`src/rtl/opf_pkg.sv`:
```
// Shared opcodes and decode helper for the operand-fetch stage.
package opf_pkg;

    localparam logic [6:0] OP_LUI    = 7'b0110111;
    localparam logic [6:0] OP_AUIPC  = 7'b0010111;
    localparam logic [6:0] OP_JAL    = 7'b1101111;
    localparam logic [6:0] OP_JALR   = 7'b1100111;
    localparam logic [6:0] OP_BRANCH = 7'b1100011;
    localparam logic [6:0] OP_LOAD   = 7'b0000011;
    localparam logic [6:0] OP_STORE  = 7'b0100011;
    localparam logic [6:0] OP_IMM    = 7'b0010011;
    localparam logic [6:0] OP_REG    = 7'b0110011;

    typedef struct packed {
        logic uses_rs1;
        logic uses_rs2;
        logic writes_rd;
    } dec_t;

    // Unknown opcodes decode to no operands and no destination.
    function automatic dec_t decode(input logic [6:0] opcode);
        dec_t d;
        d = '0;
        case (opcode)
            OP_LUI, OP_AUIPC, OP_JAL: d.writes_rd = 1'b1;
            OP_JALR, OP_LOAD, OP_IMM: begin
                d.uses_rs1  = 1'b1;
                d.writes_rd = 1'b1;
            end
            OP_REG: begin
                d.uses_rs1  = 1'b1;
                d.uses_rs2  = 1'b1;
                d.writes_rd = 1'b1;
            end
            OP_BRANCH, OP_STORE: begin
                d.uses_rs1 = 1'b1;
                d.uses_rs2 = 1'b1;
            end
            default: ;
        endcase
        return d;
    endfunction

endpackage

```
`src/rtl/opf_scoreboard.sv`:
```
// Busy bit per architectural register; OPF_WB_BYPASS_EN lets a same-cycle clear count as free.
module opf_scoreboard
    import opf_pkg::*;
#(
    parameter int unsigned REG_AW = 5
) (
    input  logic              clock,
    input  logic              reset,
    input  logic              set_en,
    input  logic [REG_AW-1:0] set_addr,
    input  logic              clr_en,
    input  logic [REG_AW-1:0] clr_addr,
    input  logic [REG_AW-1:0] qaddr1,
    input  logic [REG_AW-1:0] qaddr2,
    input  logic [REG_AW-1:0] qaddr3,
    output logic              busy1_c,
    output logic              busy2_c,
    output logic              busy3_c
);

    localparam int unsigned NREG = 1 << REG_AW;

    logic [NREG-1:0] sb;
    logic [NREG-1:0] sb_next;

    // Clear first so a coincident set wins; x0 can never become busy.
    always_comb begin
        sb_next = sb;
        if (clr_en) sb_next[clr_addr] = 1'b0;
        if (set_en) sb_next[set_addr] = 1'b1;
        sb_next[0] = 1'b0;
    end

    always_ff @(posedge clock) begin
        if (!reset) sb <= '0;
        else        sb <= sb_next;
    end

`ifdef OPF_WB_BYPASS_EN
    assign busy1_c = sb[qaddr1] && !(clr_en && (clr_addr == qaddr1));
    assign busy2_c = sb[qaddr2] && !(clr_en && (clr_addr == qaddr2));
    assign busy3_c = sb[qaddr3] && !(clr_en && (clr_addr == qaddr3));
`else
    assign busy1_c = sb[qaddr1];
    assign busy2_c = sb[qaddr2];
    assign busy3_c = sb[qaddr3];
`endif

endmodule

```
`src/rtl/operand_fetch.sv`:
```
// RV32I decode/operand-fetch stage with busy scoreboard and single-entry ID/EX register.
// Build option OPF_WB_BYPASS_EN enables same-cycle writeback bypass and busy clear.
module operand_fetch
    import opf_pkg::*;
#(
    parameter int unsigned XLEN   = 32,
    parameter int unsigned REG_AW = 5
) (
    input  logic              clock,
    input  logic              reset,
    input  logic              inst_valid_in,
    input  logic [XLEN-1:0]   inst_in,
    input  logic [XLEN-1:0]   pc_in,
    output logic              inst_ready_out,
    output logic [REG_AW-1:0] rf_raddr1_out,
    output logic [REG_AW-1:0] rf_raddr2_out,
    input  logic [XLEN-1:0]   rf_rdata1_in,
    input  logic [XLEN-1:0]   rf_rdata2_in,
    input  logic              wb_we_in,
    input  logic [REG_AW-1:0] wb_waddr_in,
    input  logic [XLEN-1:0]   wb_wdata_in,
    output logic              ex_valid_out,
    input  logic              ex_ready_in,
    output logic [XLEN-1:0]   ex_pc_out,
    output logic [XLEN-1:0]   ex_inst_out,
    output logic [XLEN-1:0]   ex_rs1_data_out,
    output logic [XLEN-1:0]   ex_rs2_data_out,
    output logic [REG_AW-1:0] ex_rd_out
);

    logic [REG_AW-1:0] rs1, rs2, rd;
    dec_t              dec;
    logic              rd_wr;
    logic              busy1, busy2, busy3;
    logic              hazard;
    logic              accept;
    logic [XLEN-1:0]   op1, op2;

    assign rs1   = REG_AW'(inst_in[19:15]);
    assign rs2   = REG_AW'(inst_in[24:20]);
    assign rd    = REG_AW'(inst_in[11:7]);
    assign dec   = decode(inst_in[6:0]);
    assign rd_wr = dec.writes_rd && (rd != '0);

    assign rf_raddr1_out = rs1;
    assign rf_raddr2_out = rs2;

    opf_scoreboard #(.REG_AW(REG_AW)) u_sb (
        .clock    (clock),
        .reset    (reset),
        .set_en   (accept && rd_wr),
        .set_addr (rd),
        .clr_en   (wb_we_in),
        .clr_addr (wb_waddr_in),
        .qaddr1   (rs1),
        .qaddr2   (rs2),
        .qaddr3   (rd),
        .busy1_c  (busy1),
        .busy2_c  (busy2),
        .busy3_c  (busy3)
    );

    // Last term is the WAW stall on an in-flight destination.
    assign hazard = (dec.uses_rs1 && busy1) ||
                    (dec.uses_rs2 && busy2) ||
                    (rd_wr && busy3);

    assign inst_ready_out = reset && (!ex_valid_out || ex_ready_in) && !hazard;
    assign accept         = inst_valid_in && inst_ready_out;

    // x0 override is applied last so it beats any bypass hit.
    always_comb begin
        op1 = rf_rdata1_in;
`ifdef OPF_WB_BYPASS_EN
        if (wb_we_in && (wb_waddr_in == rs1)) op1 = wb_wdata_in;
`endif
        if (rs1 == '0) op1 = '0;
    end

    always_comb begin
        op2 = rf_rdata2_in;
`ifdef OPF_WB_BYPASS_EN
        if (wb_we_in && (wb_waddr_in == rs2)) op2 = wb_wdata_in;
`endif
        if (rs2 == '0) op2 = '0;
    end

`ifndef OPF_WB_BYPASS_EN
    logic unused_wdata;
    assign unused_wdata = ^wb_wdata_in;
`endif

    always_ff @(posedge clock) begin
        if (!reset) begin
            ex_valid_out    <= 1'b0;
            ex_pc_out       <= '0;
            ex_inst_out     <= '0;
            ex_rs1_data_out <= '0;
            ex_rs2_data_out <= '0;
            ex_rd_out       <= '0;
        end else if (accept) begin
            ex_valid_out    <= 1'b1;
            ex_pc_out       <= pc_in;
            ex_inst_out     <= inst_in;
            ex_rs1_data_out <= op1;
            ex_rs2_data_out <= op2;
            ex_rd_out       <= rd_wr ? rd : '0;
        end else if (ex_ready_in) begin
            ex_valid_out    <= 1'b0;
        end
    end

endmodule
```
`config.mk`:
```
export PLATFORM = ihp-sg13g2
export DESIGN_NAME = operand_fetch
export DESIGN_NICKNAME = d
export VERILOG_FILES = /design/src/rtl/opf_pkg.sv /design/src/rtl/opf_scoreboard.sv /design/src/rtl/operand_fetch.sv
export SDC_FILE = /design/constraint.sdc
export NUM_CORES = 1
export LEC_CHECK = 0
export ABC_CLOCK_PERIOD_IN_PS = 2000
export BUFFER_PORTS_ARGS = -buffer_cell sg13g2_buf_4
export CAP_MARGIN = 25
export CELL_PAD_IN_SITES_DETAIL_PLACEMENT = 1
export CELL_PAD_IN_SITES_GLOBAL_PLACEMENT = 1
export CORE_MARGIN = 20
export CORE_UTILIZATION = 30
export CTS_CLUSTER_SIZE = 7
export DETAILED_ROUTE_END_ITERATION = 12
export GPL_ROUTABILITY_DRIVEN = 0
export PLACE_DENSITY_LB_ADDON = 0.1
export SLEW_MARGIN = 30
export SYNTH_ARGS = -nofsm -noshare
export SYNTH_HDL_FRONTEND = slang
export SYNTH_SLANG_ARGS = --single-unit
```
`constraint.sdc`:
```
create_clock -name clock -period 2 [get_ports clock]
set_clock_uncertainty 0.1 [all_clocks]
set_input_delay 0.4 -clock clock [delete_from_list [all_inputs] [get_ports clock]]
set_output_delay 0.4 -clock clock [all_outputs]
set_load 0.02 [all_outputs]
```
==> results.json, run 1 <==
{
  "status": "complete, but fails checks",
  "violations": "max-fanout violations",
  "yosys-top-cells-area": "dfrbpq_1, mux2_1, and2_1",
  "yosys_warnings": 1,
  "hpwl_mm": 37.1,
  "dieWidth_um": 275,
  "stdcell_area_um2": 24000,
  "syn2layout_area_growth_pct": 44.0,
  "grt_max_degree": 17,
  "hold_depth": 2,
  "rows": 61,
  "cpMaxStageDelayCell": "mux4_1",
  "drc": 0,
  "final_antenna_net_count": 0,
  "crit_arrival_ns": 1.39,
  "drv_fanout": 1,
  "cts_buffers": 49,
  "r2r_slack_ns": 0.24,
  "ys_types": 32,
  "tns_ns": 0,
  "ios": 315,
  "grt_pass1_vias": 8453,
  "min_path_type": "in -> reg",
  "die_area_um2": 75900,
  "drv_slew": 0,
  "fillers": 3594,
  "rr_worst_depth": 11,
  "max_freq_ghz": 0.529,
  "hold_end": "ex_pc_out[9]",
  "cts_root_buffer": "buf_8",
  "fin_crit_ns": 1.89,
  "crit_fanout": 4,
  "p_leak_nw": 1980,
  "synth_area_um2": 16600,
  "start_util": 0.307,
  "holdBufCountCts": 0,
  "worstSetupPathType": "reg -> out",
  "syn_inst": 860,
  "synth_top_cell_by_area": "dfrbpq_1",
  "first_pass_iters": 4,
  "grt_overflow": 0,
  "power_density_nw_per_um2": 401,
  "synth-seq-cells": 165,
  "final_cell_mix": "buf_4, and2_1, tiehi, dfrbpq_1, mux2_1",
  "wl_mm": 45.3,
  "start_kind": "register",
  "min_from": "pc_in[9]",
  "cts_tree": "done",
  "cp_cell_sequence": "mux2_2 -> mux4_1 -> o21ai_1 -> nand3_1 -> nor2_2 -> buf_8",
  "slew_headroom": 0.800,
  "avgSynthCellArea_um2": 19.3,
  "finalSetupViolCount": 0,
  "ys.flop_type": "dfrbpq_1",
  "tap_cells": 0,
  "insertion_delay_ns": 0.37,
  "grt_pass1_wl_mm": 67.0,
  "drive_above_1_share": 0.292,
  "worstSetupEndpointType": "output pin",
  "rr_endpoint": "ex_inst_out[18]",
  "worstMarginPinSlew_ns": 0.502,
  "final_common_cell": "buf_4",
  "netlist.area_leader.share": 0.486,
  "num_vias": 7443,
  "place_area_um2": 22300,
  "grt_usage": 0.0783,
  "io_buffers": 282,
  "hold_viol_final": 0,
  "ir_worst_vdd_uv": 14500,
  "dr.first_iter.drc_count": 246,
  "crit_required_ns": 1.50,
  "synth.yosys.seq_area_share": 0.486,
  "wl_per_cell_um": 31.8,
  "grt_setup_unrepaired": "yes",
  "htree_levels": 5,
  "via_per_inst": 5.23,
  "cts_sinks": 165,
  "fin_nets": 1589,
  "clockBufferDepth": 3,
  "drv_cap": 0,
  "path_clk_slew_ns": 0.03,
  "antenna_found_initial": 0,
  "cpPeakStageDelay_ns": 0.22,
  "die_h_um": 275,
  "timing.final.crit_share": 0.946,
  "antenna_cells": 0,
  "r2r_start": "u_sb.sb[11]",
  "core_area_um2": 54200
}
## registers in the layout, summed over array words and instances (netlist names)
signal / count
ex_valid_out: 1
u_sb.sb: 31
ex_rd_out: 5
ex_pc_out: 32
ex_rs2_data_out: 32
ex_rs1_data_out: 32
ex_inst_out: 32
## worst max-delay path by stage
stage | from | end | slack [ns] | cells after the start
floorplan | inst_in[17] | ex_inst_out[30] | 0.15 | 10
global placement | inst_in[20] | ex_rs1_data_out[15] | -0.1 | 11
detailed placement | inst_in[20] | ex_rs1_data_out[13] | -0.13 | 11
CTS | u_sb.sb[9] | inst_ready_out | 0.001 | 8
global route | u_sb.sb[6] | inst_ready_out | -0.008 | 6
finish | u_sb.sb[15] | inst_ready_out | 0.11 | 6
## Yosys cell counts (3+ instances only)
master and instances:
mux2_2 6, mux4_1 16, buf_8 14, nor2_1 15, dfrbpq_1 165, a21oi_1 6, o21ai_1 38, buf_16 9
or2_1 3, nor3_1 13, nand2_1 36, and3_1 8, buf_4 6, nand3_1 72, nor4_1 6, nand2b_1 3
buf_1 49, mux2_1 142, nand4_1 8, nor2b_1 7, and2_1 209, inv_1 14
## where the power goes
group / switching, mW / internal, mW
combinational: 0.552 / 0.732
clock: 1.16 / 2.38
sequential: 0.0719 / 4.73
total: 1.78 / 7.84
## metrics by stage
step                total power, mW  setup slack (ns)  instances  utilization  hold WS [ns]
floorplan                      5.51             0.151       1024            -         0.185
global placement               6.12           -0.0982       1366        0.412         0.216
detailed placement             6.13            -0.131       1366        0.412         0.224
CTS                            9.72           0.00144       1420        0.440        0.0751
global route                   9.96          -0.00821       1422        0.442        0.0594
finish                         9.62             0.109       1422        0.442         0.116
## critical path, delay by kind of cell (launching register included)
kind	cells	cell delay, ns
mux	2	0.36
compound gates	1	0.14
simple gates	2	0.21
flops	1	0.21
buf+inv	1	0.09
## final cells by class
class                           instances  area (um2)  share of cell area
Clock buffer                           49        1500              0.0628
Clock inverter                          5        27.2             0.00114
Inverter                               14        76.2             0.00318
Multi-Input combinational cell        600        7300               0.305
Sequential cell                       165        8120               0.339
Tie cell                              165        1200              0.0500
Timing Repair Buffer                  424        5730               0.239
## metal layers
metal | routed length, um | track usage
Metal5 | 0 | 0
Metal2 | 23300 | 0.181
Metal4 | 113 | 0
Metal3 | 21900 | 0.136
## logic make-up after synthesis
group	Yosys count	synth area share
multiplexers	164	0.199
AO/OA/AOI/OAI	50	0.0286
buffers and inverters	94	0.0767
AND/OR/NAND/NOR	386	0.210
flip-flops	165	0.486
other	1	0.000436
## repair_timing
item / CTS / global route
resized for setup: 8 / 19
pin swaps: 2 / 6
endpoints found under the setup margin: 1 / 1
setup buffers: 1 / 5
gates cloned: 0 / 0
No activity file was read; power rests on OpenSTA's default activity.
==> run 2: changes to the inputs <==
--- a/config.mk
+++ b/config.mk
@@ -6,7 +6,7 @@
 export NUM_CORES = 1
 export LEC_CHECK = 0
 export ABC_CLOCK_PERIOD_IN_PS = 2000
-export BUFFER_PORTS_ARGS = -buffer_cell sg13g2_buf_4
+export BUFFER_PORTS_ARGS = -buffer_cell sg13g2_buf_2
 export CAP_MARGIN = 25
 export CELL_PAD_IN_SITES_DETAIL_PLACEMENT = 1
 export CELL_PAD_IN_SITES_GLOBAL_PLACEMENT = 1
@@ -16,7 +16,9 @@
 export DETAILED_ROUTE_END_ITERATION = 12
 export GPL_ROUTABILITY_DRIVEN = 0
 export PLACE_DENSITY_LB_ADDON = 0.1
+export SETUP_SLACK_MARGIN = 0.5
 export SLEW_MARGIN = 30
 export SYNTH_ARGS = -nofsm -noshare
 export SYNTH_HDL_FRONTEND = slang
+export SYNTH_HIERARCHICAL = 1
 export SYNTH_SLANG_ARGS = --single-unit
==> run 2 against run 1 <==
  * The flow finishes with violations (max-fanout violations, negative setup slack)
  * Register-to-register slack worse by 0.72 ns
  * First-iteration DRC count fell by 8.5%
  * Cell count increased by 4.4%
  * Non-clock buffer count up 69
  * Flip-flop and latch count unchanged
  * Combinational power increased by 13%
  * Hold slack got worse by 0.0096 ns
  * Sequential share of layout area down 0.15 points
  * Utilization up 0.43 points
  * Final area rose by 0.15%
  * Critical endpoint is now u_sb/sb[31]
==> results.json, run 2 <==
{
  "p_total_mw": 9.82,
  "min_path_type": "in -> reg",
  "fin_crit_ns": 2.48,
  "cts_sinks": 165,
  "grt_pass1_vias": 8666,
  "crit_arrival_ns": 2.64,
  "ios": 315,
  "insertion_delay_ns": 0.39,
  "io_buffers": 282,
  "finalSetupViolCount": 166,
  "fillers": 3632,
  "timing.final.crit_share": 1.24,
  "tns_ns": -51.02,
  "grt_usage": 0.0797,
  "avgSynthCellArea_um2": 19.4,
  "drv_cap": 0,
  "drv_fanout": 1,
  "start_util": 0.305,
  "synth_area_um2": 16400,
  "crit_buf_inv": 8,
  "final_antenna_net_count": 0,
  "start_kind": "input port",
  "cp_common_cell": "buf_2",
  "yosys-top-cells-area": "dfrbpq_1, mux2_1, and2_1",
  "cp_cell_sequence": "buf_2 -> buf_2 -> mux4_1 -> nand2b_1 -> a21oi_1 -> or4_1 -> nor2b_2 -> o21ai_1 -> a21oi_1 -> nor2_1 -> buf_1 -> buf_2 -> buf_2 -> buf_2 -> buf_2 -> and4_2 -> and3_2 -> buf_8 -> nand4_1 -> a21oi_1",
  "place_area_um2": 20700,
  "stdcell_area_um2": 24000,
  "yosys_warnings": 4,
  "drive_above_1_share": 0.311,
  "syn_inst": 843,
  "max_freq_ghz": 0.403,
  "antenna_found_initial": 0,
  "wl_per_cell_um": 30.9,
  "antenna_cells": 0,
  "p_leak_nw": 1930,
  "tap_cells": 0,
  "cts_tree": "done",
  "violations": "max-fanout violations, negative setup slack",
  "drv_slew": 0,
  "die_area_um2": 74900,
  "hpwl_mm": 37.0,
  "worstMarginPinSlew_ns": 0.494,
  "dieWidth_um": 274,
  "cts_buffers": 49,
  "crit_family": "simple AND/OR/NAND/NOR gates",
  "worstSetupEndpointType": "register",
  "rows": 61,
  "wl_mm": 45.9,
  "final_cell_mix": "buf_2, and2_1, tiehi, mux2_1, dfrbpq_1",
  "num_vias": 7703,
  "cpMaxStageDelayCell": "or4_1",
  "slew_headroom": 0.803,
  "cpPeakStageDelay_ns": 0.26,
  "worstSetupPathType": "in -> reg",
  "ir_worst_vdd_uv": 5180,
  "synth.yosys.seq_area_share": 0.493,
  "layout_setup_ws_ns": -0.480,
  "dr.first_iter.drc_count": 225,
  "first_pass_iters": 4,
  "grt_pass1_wl_mm": 67.4,
  "final_common_cell": "buf_2",
  "ys.flop_type": "dfrbpq_1",
  "synth_most_common_cell": "and2_1",
  "via_per_inst": 5.19,
  "core_area_um2": 53800,
  "fin_nets": 1652,
  "synth-seq-cells": 165,
  "grt_overflow": 0,
  "die_h_um": 274,
  "grt_setup_unrepaired": "yes",
  "drc": 0,
  "synthTopCellsByCount": "and2_1, dfrbpq_1, mux2_1",
  "path_clk_slew_ns": 0.03,
  "netlist.area_leader.share": 0.493,
  "multi_input_area_um2": 7360,
  "syn2layout_area_growth_pct": 46.4,
  "crit_required_ns": 2.16,
  "synth_top_cell_by_area": "dfrbpq_1",
  "status": "complete, but fails checks",
  "grt_max_degree": 17,
  "power_density_nw_per_um2": 409,
  "cts_root_buffer": "buf_8",
  "ys_types": 32,
  "seqCellArea_um2": 8100,
  "clockBufferDepth": 3,
  "htree_levels": 5,
  "crit_fanout": 8,
  "hold_viol_final": 0
}
run 2: changes by cell type after synthesis, sizes merged, moves of 5 or more:
cell	delta
or4	+6
and2	-7
nand2b	+9
mux4	-6
nor2b	+5
mux2	+10
nand3	-69
a21oi	+30
buf	-12
nor3	+6
run 2: stage by stage:
step / instances / util / hold WS [ns] / worst slack, ns
after floorplan: 1006 / - / 0.200 / -0.0899
after global placement: 1389 / 0.385 / 0.240 / -0.497
after detailed placement: 1390 / 0.385 / 0.247 / -0.662
after CTS: 1457 / 0.424 / 0.0752 / -0.384
after global routing: 1485 / 0.446 / -0.00310 / -0.607
final: 1485 / 0.446 / 0.106 / -0.480
run 2: area by class of cell:
type / instances / share of cell area
multi-input cells: 591 / 0.307
clock inverters: 5 / 0.00113
flip-flops and latches: 165 / 0.337
clock buffers: 49 / 0.0627
tie cells: 165 / 0.0499
repair buffers: 493 / 0.238
inverters: 17 / 0.00416
run 2: worst paths after layout:
path	startpoint	endpoint	slack, ns	depth (start not counted)
worst max-delay path	inst_in[15]	u_sb/sb[31]	-0.48	20
worst min-delay path	pc_in[19]	ex_pc_out[19]	0.11	2
worst min register to register	ex_pc_out[7]	ex_pc_out[7]	0.28	2
worst max register to register	u_sb/sb[6]	u_sb/sb[31]	-0.48	18
run 2: timing repair:
action | in CTS | in global routing
gates resized for setup | 50 | 80
hold buffers | 0 | 17
pin swaps | 8 | 13
setup buffers | 13 | 11
endpoints found under the hold margin | 0 | 17
setup endpoints to repair | 166 | 166
run 2: power breakdown:
part           total (mW)  switching, mW  internal [mW]
clock                3.53           1.15           2.38
sequential           4.84         0.0694           4.77
combinational        1.45          0.639          0.813
run 2: routing by layer:
metal,track usage,wire [um],vias to the layer above
Metal1,-,-,4130
Metal2,0.186,23900,3541
Metal3,0.137,21700,32
Metal4,0,355,0
Metal5,0,0,-
run 2: kinds of logic after synthesis:
group           Yosys count  share of synthesized area
simple gates            341                      0.190
mux                     168                      0.198
flops                   165                      0.493
buf+inv                  85                     0.0703
compound gates           82                     0.0477
other cells               2                   0.000886
run 2: worst reg2reg max path: stages, from the launching register on:
cell and delay [ns]:
dfrbpq_2 0.21, mux2_1 0.13, a221oi_1 0.17, nor4_2 0.08
or4_1 0.25, nor2b_2 0.10, o21ai_1 0.13, a21oi_1 0.09
nor2_1 0.09, buf_1 0.09, buf_2 0.07, buf_2 0.07
buf_2 0.07, buf_2 0.06, and4_2 0.20, and3_2 0.19
buf_8 0.09, nand4_1 0.10, a21oi_1 0.09
==> run 3: changes to the inputs <==
--- a/config.mk
+++ b/config.mk
@@ -11,7 +11,7 @@
 export CELL_PAD_IN_SITES_DETAIL_PLACEMENT = 1
 export CELL_PAD_IN_SITES_GLOBAL_PLACEMENT = 1
 export CORE_MARGIN = 20
-export CORE_UTILIZATION = 30
+export CORE_UTILIZATION = 31
 export CTS_CLUSTER_SIZE = 7
 export DETAILED_ROUTE_END_ITERATION = 12
 export GPL_ROUTABILITY_DRIVEN = 0
==> run 3 against run 2 <==
  * The flow still finishes with violations (max-fanout violations, negative setup slack)
  * Non-clock buffer count is 27 lower
  * Flip-flop and latch count stayed put
  * Die area is 2.8% lower
  * Sequential share of layout area increased by 0.64 points
  * Final area down 1.9%
  * Hold slack gained 0.011 ns
  * Clock power up 2%
  * Critical endpoint is now u_sb/sb[28]
  * Largest cell class unchanged
  * Highest routed layer unchanged
==> results.json, run 3 (synthesis gave the netlist of run 2 again) <==
{
  "p_total_mw": 9.84,
  "fin_nets": 1625,
  "r2r_start": "u_sb/sb[4]",
  "syn2layout_area_growth_pct": 43.6,
  "cts_root_buffer": "buf_8",
  "die_h_um": 270,
  "violations": "max-fanout violations, negative setup slack",
  "max_freq_ghz": 0.421,
  "worstMarginPinSlew_ns": 0.385,
  "cpPeakStageDelay_ns": 0.23,
  "min_path_type": "in -> reg",
  "grt_pass1_vias": 8564,
  "wl_per_cell_um": 31.6,
  "dieWidth_um": 270,
  "drv_cap": 0,
  "stdcell_area_um2": 23500,
  "status": "complete, but fails checks",
  "slew_headroom": 0.846,
  "crit_start": "u_sb/sb[4]",
  "first_pass_iters": 4,
  "fillers": 3536,
  "cp_cell_sequence": "mux2_1 -> a221oi_1 -> nor4_2 -> or4_1 -> nor2b_2 -> o21ai_1 -> a21oi_1 -> nor2_2 -> buf_1 -> buf_1 -> buf_1 -> buf_1 -> and4_2 -> inv_4 -> nor3_2 -> buf_1 -> nand4_1 -> a21oi_1",
  "drive_above_1_share": 0.314,
  "wl_mm": 46.1,
  "timing.final.crit_share": 1.19,
  "path_clk_slew_ns": 0.03,
  "power_density_nw_per_um2": 418,
  "cpMaxStageDelayCell": "or4_1",
  "metal3WireLength_mm": 21.6,
  "final_common_cell": "buf_2",
  "htree_levels": 5,
  "crit_required_ns": 2.14,
  "clockBufferDepth": 3,
  "grt_usage": 0.0817,
  "cp_common_cell": "buf_1",
  "start_util": 0.315,
  "layout_setup_ws_ns": -0.374,
  "rows": 60,
  "crit_buf_inv": 6,
  "grt_pass1_wl_mm": 66.5,
  "finalSetupViolCount": 32,
  "cts_tree": "done",
  "worstSetupEndpointType": "register",
  "grt_overflow": 0,
  "io_buffers": 282,
  "ir_worst_vdd_uv": 6120,
  "tap_cells": 0,
  "holdBufCountCts": 0,
  "fin_crit_ns": 2.37,
  "dr.first_iter.drc_count": 286,
  "crit_arrival_ns": 2.52,
  "start_kind": "register",
  "drv_slew": 0,
  "fin_hold_ws_ns": 0.117,
  "core_area_um2": 52000,
  "worstSetupPathType": "reg -> reg",
  "drv_fanout": 1,
  "drc": 0,
  "cts_buffers": 49,
  "place_area_um2": 20700,
  "antenna_found_initial": 0,
  "final_cell_mix": "buf_2, and2_1, tiehi, dfrbpq_1, mux2_1",
  "metal2_length_mm": 24.2,
  "via_per_inst": 5.17,
  "cts_sinks": 165,
  "crit_fanout": 3,
  "wl_metal4_um": 311,
  "final_antenna_net_count": 0,
  "ios": 315,
  "hold_viol_final": 0,
  "grt_setup_unrepaired": "yes",
  "hpwl_mm": 36.7,
  "antenna_cells": 0,
  "num_vias": 7542,
  "p_leak_nw": 1840,
  "crit_family": "simple AND/OR/NAND/NOR gates",
  "grt_max_degree": 17,
  "insertion_delay_ns": 0.37,
  "min_from": "pc_in[13]",
  "die_area_um2": 72900
}
## run 3: final cells by class
type                       count  area, um2  share of cell area
tie                          165       1200              0.0509
multi-input combinational    591       7380               0.313
sequential                   165       8090               0.344
timing repair buffer         466       5240               0.223
clock buffer                  49       1500              0.0639
inverter                      17       99.8             0.00424
clock inverter                 5       27.2             0.00116
## run 3: final timing paths
path,to,slack [ns],depth (start not counted)
hold / removal,ex_pc_out[13],0.12,2
setup reg to reg,u_sb/sb[28],-0.37,18
setup / recovery,u_sb/sb[28],-0.37,18
hold reg to reg,u_sb/sb[3],0.23,2
## run 3: metrics by stage
| stage | setup WS [ns] | utilization | setup TNS [ns] | cells |
|---|---|---|---|---|
| after floorplan | -0.0899 | - | -1.04 | 1006 |
| after global placement | -0.417 | 0.398 | -60.65 | 1388 |
| after detailed placement | -0.483 | 0.398 | -60.94 | 1388 |
| after CTS | -0.372 | 0.435 | -9.01 | 1453 |
| after global routing | -0.557 | 0.452 | -25.98 | 1458 |
| final | -0.374 | 0.452 | -10.61 | 1458 |
## run 3: worst reg2reg max path, stage by stage, from the launching register on
cell      delay [ns]
dfrbpq_2        0.20
mux2_1          0.12
a221oi_1        0.17
nor4_2          0.07
or4_1           0.23
nor2b_2         0.10
o21ai_1         0.12
a21oi_1         0.10
nor2_2          0.07
buf_1           0.08
buf_1           0.06
buf_1           0.06
buf_1           0.06
and4_2          0.21
inv_4           0.05
nor3_2          0.15
buf_1           0.11
nand4_1         0.09
a21oi_1         0.09
## run 3: power by group
part	switching [mW]	internal, mW
logic	0.624	0.778
registers	0.0705	4.77
clock network	1.21	2.38
total	1.91	7.93
## run 3: metal layers
metal / share of wire / vias to the layer above / track usage
Metal1: - / 4085 / -
Metal2: 0.52 / 3418 / 0.192
Metal3: 0.47 / 39 / 0.139
Metal4: 0.0067 / 0 / 0.000829
Metal5: 0 / - / 0
## run 3: timing repair
item	CTS	global route
resized for setup	54	65
setup endpoints to repair	166	166
hold endpoints to repair	0	0
pin swaps	12	8
setup buffers	11	5
